File: src/rtl/muldiv_unit_if.sv
// Request/response bundle between the execute stage and the RV32M multiply/divide unit.
interface muldiv_unit_if;
    logic        start;
    logic [2:0]  funct3;
    logic [31:0] op_a;
    logic [31:0] op_b;
    logic [4:0]  rd_in;
    logic        flush;
    logic        busy;
    logic        done;
    logic [31:0] result;
    logic [4:0]  rd_out;

    modport master (
        output start, funct3, op_a, op_b, rd_in, flush,
        input  busy, done, result, rd_out
    );

    modport slave (
        input  start, funct3, op_a, op_b, rd_in, flush,
        output busy, done, result, rd_out
    );
endinterface

File: src/rtl/muldiv_unit.sv
// Iterative RV32M multiply/divide unit: 32-cycle shift-add multiply and restoring divide.
// Define MULDIV_FAST_MUL_EN to make the four multiply ops single-cycle.
module muldiv_unit #(
    parameter int XLEN = 32
) (
    input  logic           clk,
    input  logic           rst,
    muldiv_unit_if.slave   bus
);

    typedef enum logic [1:0] {IDLE, CALC, DONE} state_t;

    state_t              state;
    logic [4:0]          count;
    logic [2:0]          fn;
    logic                neg;
    logic [4:0]          rd_pend;
    logic [XLEN-1:0]     opnd;
    logic [2*XLEN-1:0]   acc;

    logic                sign_a, sign_b, in_neg;
    logic [XLEN-1:0]     in_mag_a, in_mag_b;
    logic                div_zero, div_ovf;
    logic [XLEN-1:0]     special_res;
    logic [XLEN:0]       mul_sum, div_rem, div_diff;
    logic                div_ge;
    logic [2*XLEN-1:0]   acc_next;
`ifdef MULDIV_FAST_MUL_EN
    logic [2*XLEN-1:0]   fast_prod;
`endif

    // Signed ops are computed on magnitudes; neg records whether the final value flips sign.
    function automatic logic [XLEN-1:0] sel_result(input logic [2:0] f, input logic n,
                                                   input logic [2*XLEN-1:0] v);
        logic [2*XLEN-1:0] p;
        logic [XLEN-1:0]   q, r;
        p = n ? -v : v;
        q = n ? -v[XLEN-1:0] : v[XLEN-1:0];
        r = n ? -v[2*XLEN-1:XLEN] : v[2*XLEN-1:XLEN];
        case (f)
            3'b000:                 sel_result = p[XLEN-1:0];
            3'b001, 3'b010, 3'b011: sel_result = p[2*XLEN-1:XLEN];
            3'b100, 3'b101:         sel_result = q;
            default:                sel_result = r;
        endcase
    endfunction

    always_comb begin
        sign_a      = bus.op_a[XLEN-1] & (bus.funct3 == 3'b001 || bus.funct3 == 3'b010 ||
                                          bus.funct3 == 3'b100 || bus.funct3 == 3'b110);
        sign_b      = bus.op_b[XLEN-1] & (bus.funct3 == 3'b001 || bus.funct3 == 3'b100 ||
                                          bus.funct3 == 3'b110);
        in_mag_a    = sign_a ? -bus.op_a : bus.op_a;
        in_mag_b    = sign_b ? -bus.op_b : bus.op_b;
        in_neg      = (bus.funct3 == 3'b110) ? sign_a : (sign_a ^ sign_b);
        div_zero    = bus.funct3[2] && (bus.op_b == '0);
        div_ovf     = bus.funct3[2] && !bus.funct3[0] &&
                      (bus.op_a == {1'b1, {(XLEN-1){1'b0}}}) && (bus.op_b == '1);
        special_res = '0;
        if (div_zero)
            special_res = bus.funct3[1] ? bus.op_a : '1;
        else if (!bus.funct3[1])
            special_res = {1'b1, {(XLEN-1){1'b0}}};
`ifdef MULDIV_FAST_MUL_EN
        fast_prod   = (2*XLEN)'(in_mag_a) * (2*XLEN)'(in_mag_b);
`endif
    end

    // One iteration: multiply adds then shifts right; divide shifts left then trial-subtracts.
    always_comb begin
        mul_sum  = {1'b0, acc[2*XLEN-1:XLEN]} + (acc[0] ? {1'b0, opnd} : '0);
        div_rem  = acc[2*XLEN-1:XLEN-1];
        div_ge   = div_rem >= {1'b0, opnd};
        div_diff = div_rem - {1'b0, opnd};
        acc_next = fn[2] ? {(div_ge ? div_diff[XLEN-1:0] : div_rem[XLEN-1:0]),
                            acc[XLEN-2:0], div_ge}
                         : {mul_sum, acc[XLEN-1:1]};
    end

    always_ff @(posedge clk) begin
        if (rst) begin
            state      <= IDLE;
            count      <= '0;
            fn         <= '0;
            neg        <= 1'b0;
            rd_pend    <= '0;
            opnd       <= '0;
            acc        <= '0;
            bus.busy   <= 1'b0;
            bus.done   <= 1'b0;
            bus.result <= '0;
            bus.rd_out <= '0;
        end else if (bus.flush) begin
            state    <= IDLE;
            count    <= '0;
            bus.busy <= 1'b0;
            bus.done <= 1'b0;
        end else begin
            case (state)
                IDLE: begin
                    bus.done <= 1'b0;
                    if (bus.start) begin
                        fn       <= bus.funct3;
                        neg      <= in_neg;
                        rd_pend  <= bus.rd_in;
                        count    <= '0;
                        bus.busy <= 1'b1;
                        opnd     <= bus.funct3[2] ? in_mag_b : in_mag_a;
                        acc      <= {{XLEN{1'b0}}, (bus.funct3[2] ? in_mag_a : in_mag_b)};
                        if (div_zero || div_ovf) begin
                            state      <= DONE;
                            bus.done   <= 1'b1;
                            bus.result <= special_res;
                            bus.rd_out <= bus.rd_in;
`ifdef MULDIV_FAST_MUL_EN
                        end else if (!bus.funct3[2]) begin
                            state      <= DONE;
                            bus.done   <= 1'b1;
                            bus.result <= sel_result(bus.funct3, in_neg, fast_prod);
                            bus.rd_out <= bus.rd_in;
`endif
                        end else begin
                            state <= CALC;
                        end
                    end
                end
                CALC: begin
                    acc   <= acc_next;
                    count <= count + 5'd1;
                    if (count == 5'd31) begin
                        state      <= DONE;
                        bus.done   <= 1'b1;
                        bus.result <= sel_result(fn, neg, acc_next);
                        bus.rd_out <= rd_pend;
                    end
                end
                DONE: begin
                    state    <= IDLE;
                    bus.done <= 1'b0;
                    bus.busy <= 1'b0;
                end
                default: begin
                    state    <= IDLE;
                    bus.done <= 1'b0;
                    bus.busy <= 1'b0;
                end
            endcase
        end
    end

endmodule

File: src/flat_wrapper.sv
// flat-port wrapper written by rule: the top's interface ports become plain ports
module muldiv_unit_flat 
#(
    parameter int XLEN = 32
)
  (clk, rst, bus_start, bus_funct3, bus_op_a, bus_op_b, bus_rd_in, bus_flush, bus_busy, bus_done, bus_result, bus_rd_out);
  muldiv_unit_if bus_i ();
  input  logic clk;
  input  logic rst;
  input wire logic [$bits(bus_i.start)-1:0] bus_start;
  input wire logic [$bits(bus_i.funct3)-1:0] bus_funct3;
  input wire logic [$bits(bus_i.op_a)-1:0] bus_op_a;
  input wire logic [$bits(bus_i.op_b)-1:0] bus_op_b;
  input wire logic [$bits(bus_i.rd_in)-1:0] bus_rd_in;
  input wire logic [$bits(bus_i.flush)-1:0] bus_flush;
  output wire logic [$bits(bus_i.busy)-1:0] bus_busy;
  output wire logic [$bits(bus_i.done)-1:0] bus_done;
  output wire logic [$bits(bus_i.result)-1:0] bus_result;
  output wire logic [$bits(bus_i.rd_out)-1:0] bus_rd_out;
  assign bus_i.start = bus_start;
  assign bus_i.funct3 = bus_funct3;
  assign bus_i.op_a = bus_op_a;
  assign bus_i.op_b = bus_op_b;
  assign bus_i.rd_in = bus_rd_in;
  assign bus_i.flush = bus_flush;
  assign bus_busy = bus_i.busy;
  assign bus_done = bus_i.done;
  assign bus_result = bus_i.result;
  assign bus_rd_out = bus_i.rd_out;
  muldiv_unit #(.XLEN(XLEN)) u_core (.clk(clk), .rst(rst), .bus(bus_i));
endmodule
File: config.mk
export PLATFORM = ihp-sg13g2
export DESIGN_NAME = muldiv_unit_flat
export DESIGN_NICKNAME = d
export VERILOG_FILES = /design/src/rtl/muldiv_unit_if.sv /design/src/rtl/muldiv_unit.sv /design/src/flat_wrapper.sv
export SDC_FILE = /design/constraint.sdc
export NUM_CORES = 1
export LEC_CHECK = 0
export BUFFER_PORTS_ARGS = -buffer_cell sg13g2_buf_2
export CORE_MARGIN = 20
export CORE_UTILIZATION = 51
export CTS_CLUSTER_SIZE = 4
export DETAILED_ROUTE_END_ITERATION = 8
export GPL_ROUTABILITY_DRIVEN = 1
export PLACE_DENSITY = 0.68
export SLEW_MARGIN = 20
export SYNTH_ARGS = -nofsm -noshare
export SYNTH_HDL_FRONTEND = slang
export SYNTH_SLANG_ARGS = --single-unit
export TNS_END_PERCENT = 10
File: constraint.sdc
create_clock -name clk -period 4.7 [get_ports clk]
set_input_delay 0.94 -clock clk [delete_from_list [all_inputs] [get_ports clk]]
set_output_delay 0.94 -clock clk [all_outputs]
set_load 0.1 [all_outputs]
* Word level (Yosys, flattened, before mapping)
Index checks and enable logic that the tools add are counted.
** Word-level totals
- Flip-flop bits (word level) :: 151
- Bits of input ports :: 76
- Output and inout port bits :: 39
- Logic and storage cells :: 102
** Operators by class
- Add/subtract/negate cells :: 8
- Magnitude comparators :: 1
- Equal/unequal tests :: 16
- Multiplexer cells :: 37
- Bitwise gates (word level) :: 5
- Reduce and logical (&&, ||, !) cells :: 24
** Operators with widths (number)
- 32-bit two-way mux :: 14
- 64-bit two-way mux :: 3
- 32-bit negator :: 4
- 64-bit one-hot mux with 2 select lines :: 1
- 32-bit one-hot mux with 3 select lines :: 1
- 32-bit equality test, second input constant :: 2
- 64-bit negator :: 1
- 32-bit one-hot mux with 2 select lines :: 1
- 32-bit by 32-bit adder with 33-bit output :: 1
- 33-bit by 32-bit >= comparator with 1-bit output :: 1
- 32-bit logical NOT :: 1
- 32-bit subtractor :: 1
- 5-bit two-way mux :: 4
- 5-bit one-hot mux with 2 select lines :: 2
- 3-bit equality test, second input constant :: 4
- 3-bit by 2-bit equality test with 1-bit output, second input constant :: 3
- 3-bit by 1-bit equality test with 1-bit output, second input constant :: 2
- 1-bit logical OR :: 6
- 2-bit two-way mux :: 3
- 2-bit AND reduction :: 3
- 3-bit AND reduction :: 2
- 5-bit by 1-bit adder with 5-bit output, second input constant :: 1
- 5-bit equality test, second input constant :: 1
- 1-bit two-way mux :: 5
- 16 further kinds :: 24

* Depth between registers and ports, before layout
- Depth after elaboration :: 9
- Mapped depth :: 27
- Mapped depth without buffers :: 17

* Worst setup path after synthesis
No wires, ideal clock.
- Path type :: input -> register
- From :: input bus_op_a[1]
- To :: register, netlist name u_core.bus.result[31]
- Library setup time :: 122 ps
- Arrival :: 3559 ps
- Data required time :: 4578 ps
- Path slack :: 1019 ps
- Stages :: 23
- Path buffers :: 6
- Cells stage by stage :: buf_4 > nor4_2 > nand4_1 > nor4_2 > nand4_1 > or3_1 > buf_4 > or4_1 > buf_4 > nor4_2 > nand2b_2 > or3_1 > buf_2 > nor3_2 > nor2b_2 > a21oi_2 > a21o_1 > buf_4 > buf_8 > or2_1 > a21oi_2 > nand4_1 > nand3b_1
** On the way
- Cells in the longest elaborated chain, start to end :: 6
** RTL lines
- start, declared :: RTL line flat_wrapper.sv:12 : input wire logic [$bits(bus_i.op_a)-1:0] bus_op_a;
- 32-bit equality test :: RTL line muldiv_unit.sv:58 : (bus.op_a == {1'b1, {(XLEN-1){1'b0}}}) && (bus.op_b == '1);
- 1-bit logical AND :: RTL line muldiv_unit.sv:57 : div_ovf = bus.funct3[2] && !bus.funct3[0] &&
- 1-bit logical AND :: RTL line muldiv_unit.sv:58
- 1-bit logical OR :: RTL line muldiv_unit.sv:110 : if (div_zero || div_ovf) begin
- 2-bit by 1-bit inequality test with 1-bit output (no source line)
- 5-bit AND reduction (no source line)
Every way passes these cells.
A chain may end at the register's enable or synchronous reset.

* Worst setup path after layout
- From :: register u_core.opnd[14]
- To :: register, netlist name u_core.bus.result[30]
** On the way
- Cells in the longest elaborated chain, start to end :: 8
- Elaborated cells between the ends (all ways) :: 15
- Classes of those cells :: 5 x add/sub; 1 x order compare; 9 x mux
** RTL lines
- start, declared :: RTL line muldiv_unit.sv:18 : logic [XLEN-1:0] opnd;
- start signal, assigned :: RTL line muldiv_unit.sv:108 : opnd <= bus.funct3[2] ? in_mag_b : in_mag_a;
- 32-bit two-way mux (tied with other cells) :: RTL line muldiv_unit.sv:71 : mul_sum = {1'b0, acc[2*XLEN-1:XLEN]} + (acc[0] ? {1'b0, opnd} : '0);
- 32-bit by 32-bit adder with 33-bit output or 32-bit two-way mux (tied branches) :: RTL line muldiv_unit.sv:71, muldiv_unit.sv:75
- 64-bit two-way mux * :: RTL line muldiv_unit.sv:75 : acc_next = fn[2] ? {(div_ge ? div_diff[XLEN-1:0] : div_rem[XLEN-1:0]),
- 64-bit negator or 32-bit negator (tied branches) :: RTL line muldiv_unit.sv:37, muldiv_unit.sv:39
- 64-bit two-way mux or 32-bit two-way mux (tied branches) :: RTL line muldiv_unit.sv:37, muldiv_unit.sv:39
- 32-bit one-hot mux with 3 select lines * :: RTL line muldiv_unit.sv:40 : case (f)
- 32-bit two-way mux * :: RTL line muldiv_unit.sv:130 : if (count == 5'd31) begin
- 32-bit one-hot mux with 2 select lines * :: RTL line muldiv_unit.sv:99 : case (state)
Mark *: on every way between the ends. The rest lies on a longest branch, timed or not. The select of a mux whose other input is x is not followed.

==> summary.txt <==
Run status
  • Status: complete, but fails checks
  • Failing checks: fanout limit

Global routing
  • Initial antenna violation count: 0
  • Largest net degree at the start of global routing: 17
  • Global Route Usage Sum: 13.2%
  • GRT Residual Overflow: 0
  • Vias in the first global route: 19400
  • First-pass GRT wire length: 133 mm

Synthesis
  • Seq/Total Area, Yosys: 22.4%
  • Synthesized instance count: 2799
  • Synthesized flop and latch total: 151
  • Yosys top cell area share: 22.4%
  • Area leader, netlist: dfrbpq_1
  • Top post-synthesis cells by area: dfrbpq_1 (22%), o21ai_1 (7.4%), a21oi_1 (7.2%), nand2_1 (7.0%), nor2_1 (6.6%)
  • Mapped Area: 33100 µm²
  • Avg Cell Area, Syn: 11.8 µm²
  • Synth warn: 1
  • Unique masters post-synth: 39

Cells and area
  • Final Cell Area: 35000 µm²
  • Share of cells above drive strength 1: 6.37%
  • Layout area overhead: 5.92%
  • Number of fill cells: 3814
  • Non-filler instance count after layout: 2982
  • Number of diodes: 0
  • Final net count: 3051

Worst hold path
  • Min-Delay Path Class: reg2reg
  • Worst hold start: u_core.bus.result[19]

Place
  • GPL Wtd Cong: 0.573
  • I/O Buffers: 114
  • Placed Area: 33500 µm²
  • Dpl hpwl: 73.6 mm
  • Inst Count DP: 2924

CTS
  • Post-CTS Repair Setup Buffers: 0
  • Worst-Skew Late Latency: 0.39 ns
  • CTS tree: done
  • Clk root buf: buf_8
  • Clock transition at path regs: 0.03 ns
  • Resized Gates After CTS: 0
  • Cts hold-fix bufs: 0
  • Total clock sinks: 151
  • Maximum clock path buffer count: 3
  • H-Tree Depth: 5
  • Clock buffer count from CTS: 49

Drt
  • Vias: 20200
  • Final ANT Viol Nets: 0
  • Initial DRC count: 1386
  • Iteration count of the initial detailed-routing pass: 5
  • Avg WL per Cell: 29.6 µm
  • Via/cell ratio: 6.77
  • Total Routed Length: 88.3 mm
  • DRC errors left: 0

Timing
  • Hold slack final: 0.293 ns
  • Setup TNS: 0 ns
  • Final setup vio count: 0
  • Final hold vios: 0
  • Final min period: 4.00 ns
  • Fmax achieved: 250 MHz
  • Actual slew at the worst max-slew pin: 0.512 ns
  • Max-Slew Margin vs Limit: 79.6%
  • Crit share post-route: 85.1%
  • RSZ-0062 raised after global routing: false
  • Max-fanout violation count: 1
  • Fin Clk Skew: 0.0142 ns
  • Slew Limit Fails: 0

Die
  • # rows: 66
  • Starting density of the core: 52.1%
  • Die extent in x: 295 µm
  • Full die area: 86800 µm²
  • Die height: 295 µm
  • Tap cell count: 0
  • Core area: 63500 µm²
  • Top Ports: 115

Pwr
  • Worst IR drop on VDD: 0.00375 V
  • Cell Pwr Density: 120 nW/µm²
  • Total leakage power: 1900 nW

Worst setup path
  • Crit. Startpoint: u_core.opnd[14]
  • Setup CP Type: reg2reg
  • Flop2flop setup slack: 0.70 ns
  • WP data arrival: 4.25 ns
  • Crit Path Max Fanout: 8
  • FF-to-FF Start: u_core.opnd[14]
  • Startpoint type of the worst setup path: flip-flop
  • CP Capture Type: flip-flop
  • Data required, critical path: 4.94 ns

Flow run
  • Max-cap viol count: 0
## final cells by class
cell class | count | area [µm²] | area share, %
inverters | 82 | 448 | 1.28
clock inverters | 9 | 49.0 | 0.140
repair buffers | 373 | 2910 | 8.32
clock buffers | 49 | 1500 | 4.30
multi-input cells | 2167 | 21600 | 61.7
tie cells | 151 | 1100 | 3.13
flip-flops and latches | 151 | 7400 | 21.1
## sequential cells by signal (all words and copies together), names as in the netlist
signal / cells
u_core.acc: 64
u_core.bus.busy: 1
u_core.bus.done: 1
u_core.bus.rd_out: 5
u_core.bus.result: 32
u_core.count: 5
u_core.fn: 3
u_core.neg: 1
u_core.opnd: 32
u_core.rd_pend: 5
u_core.state: 2
## kinds of logic after synthesis
kind of cell	after synthesis	synth area share [%]
and+or+nand+nor	1158	30.4
AOI/OAI and AO/OA	754	23.0
buffers and inverters	480	12.2
xor gates and xnor gates	184	8.08
DFF	151	22.4
muxes	71	3.90
other	1	0.0220
## through the flow
stage          total power, mW  setup slack, ns  utilization [%]
6_report                  4.21            0.698             55.2
5_1_grt                   4.35            0.370             55.2
4_1_cts                   4.18            0.808             55.2
3_5_place_dp              2.69            0.539             52.7
3_3_place_gp              2.68            0.664             52.7
2_1_floorplan             2.51             1.02                -
## layout by cell type (no fill, tap or decap), drive strengths merged
master and n:
a21o 53, xnor2 121, tiehi 151, dfrbpq 151, or2 49, and3 23
nand3 67, or3 17, o21ai 269, nand4 39, or4 18, nor4 38
nand3b 14, nand2b 60, xor2 63, a21oi 267, and4 11, buf 422
and2 65, nor2b 57, a221oi 70, nand2 320, mux2 71, nor3 77
nor2 303, a22oi 95, inv 91
## synthesized netlist by cell type, drive strengths merged
| library cell | count |
|---|---|
| a221oi | 70 |
| nand4 | 39 |
| nand3 | 67 |
| tiehi | 1 |
| nor2b | 57 |
| or4 | 18 |
| dfrbpq | 151 |
| inv | 82 |
| xor2 | 63 |
| nor3 | 77 |
| and2 | 65 |
| a22oi | 95 |
| nand2 | 320 |
| or3 | 17 |
| and4 | 11 |
| and3 | 23 |
| nor2 | 303 |
| nand3b | 14 |
| mux2 | 71 |
| xnor2 | 121 |
| a21o | 53 |
| nor4 | 38 |
| o21ai | 269 |
| nand2b | 60 |
| a21oi | 267 |
| buf | 398 |
| or2 | 49 |
## worst max-delay path: stages, from the launching register on
cell	delay (ns)
dfrbpq_1	0.23
buf_1	0.21
nor2b_1	0.10
nor4_2	0.20
and2_1	0.28
and4_1	0.20
a221oi_1	0.11
a221oi_1	0.41
buf_1	0.25
a221oi_1	0.21
a221oi_1	0.22
and3_1	0.27
nand3_1	0.26
nor4_2	0.34
nand2_2	0.11
o21ai_1	0.10
and2_1	0.10
o21ai_1	0.07
a221oi_1	0.17
## layer usage
metal	track usage (%)	vias to the layer above	routed length, µm
Metal4	0.853	17	6460
Metal1	-	9826	-
Metal3	22.5	934	41800
Metal2	30.1	9411	40000
Metal5	0	-	110
## worst paths after layout
| path | endpoint | cells after the start |
|---|---|---|
| setup / recovery | u_core.bus.result[30] | 18 |
| hold / removal | u_core.bus.result[19] | 2 |
| setup reg to reg | u_core.bus.result[30] | 18 |
| hold reg to reg | u_core.bus.result[19] | 2 |
## where the power goes
group	internal (mW)	total [mW]	switching (mW)
sequential	1.80	1.84	0.0373
combinational	0.300	0.869	0.569
clock	1.02	1.50	0.484
total	3.11	4.21	1.09
No activity file was read; power rests on OpenSTA's default activity.
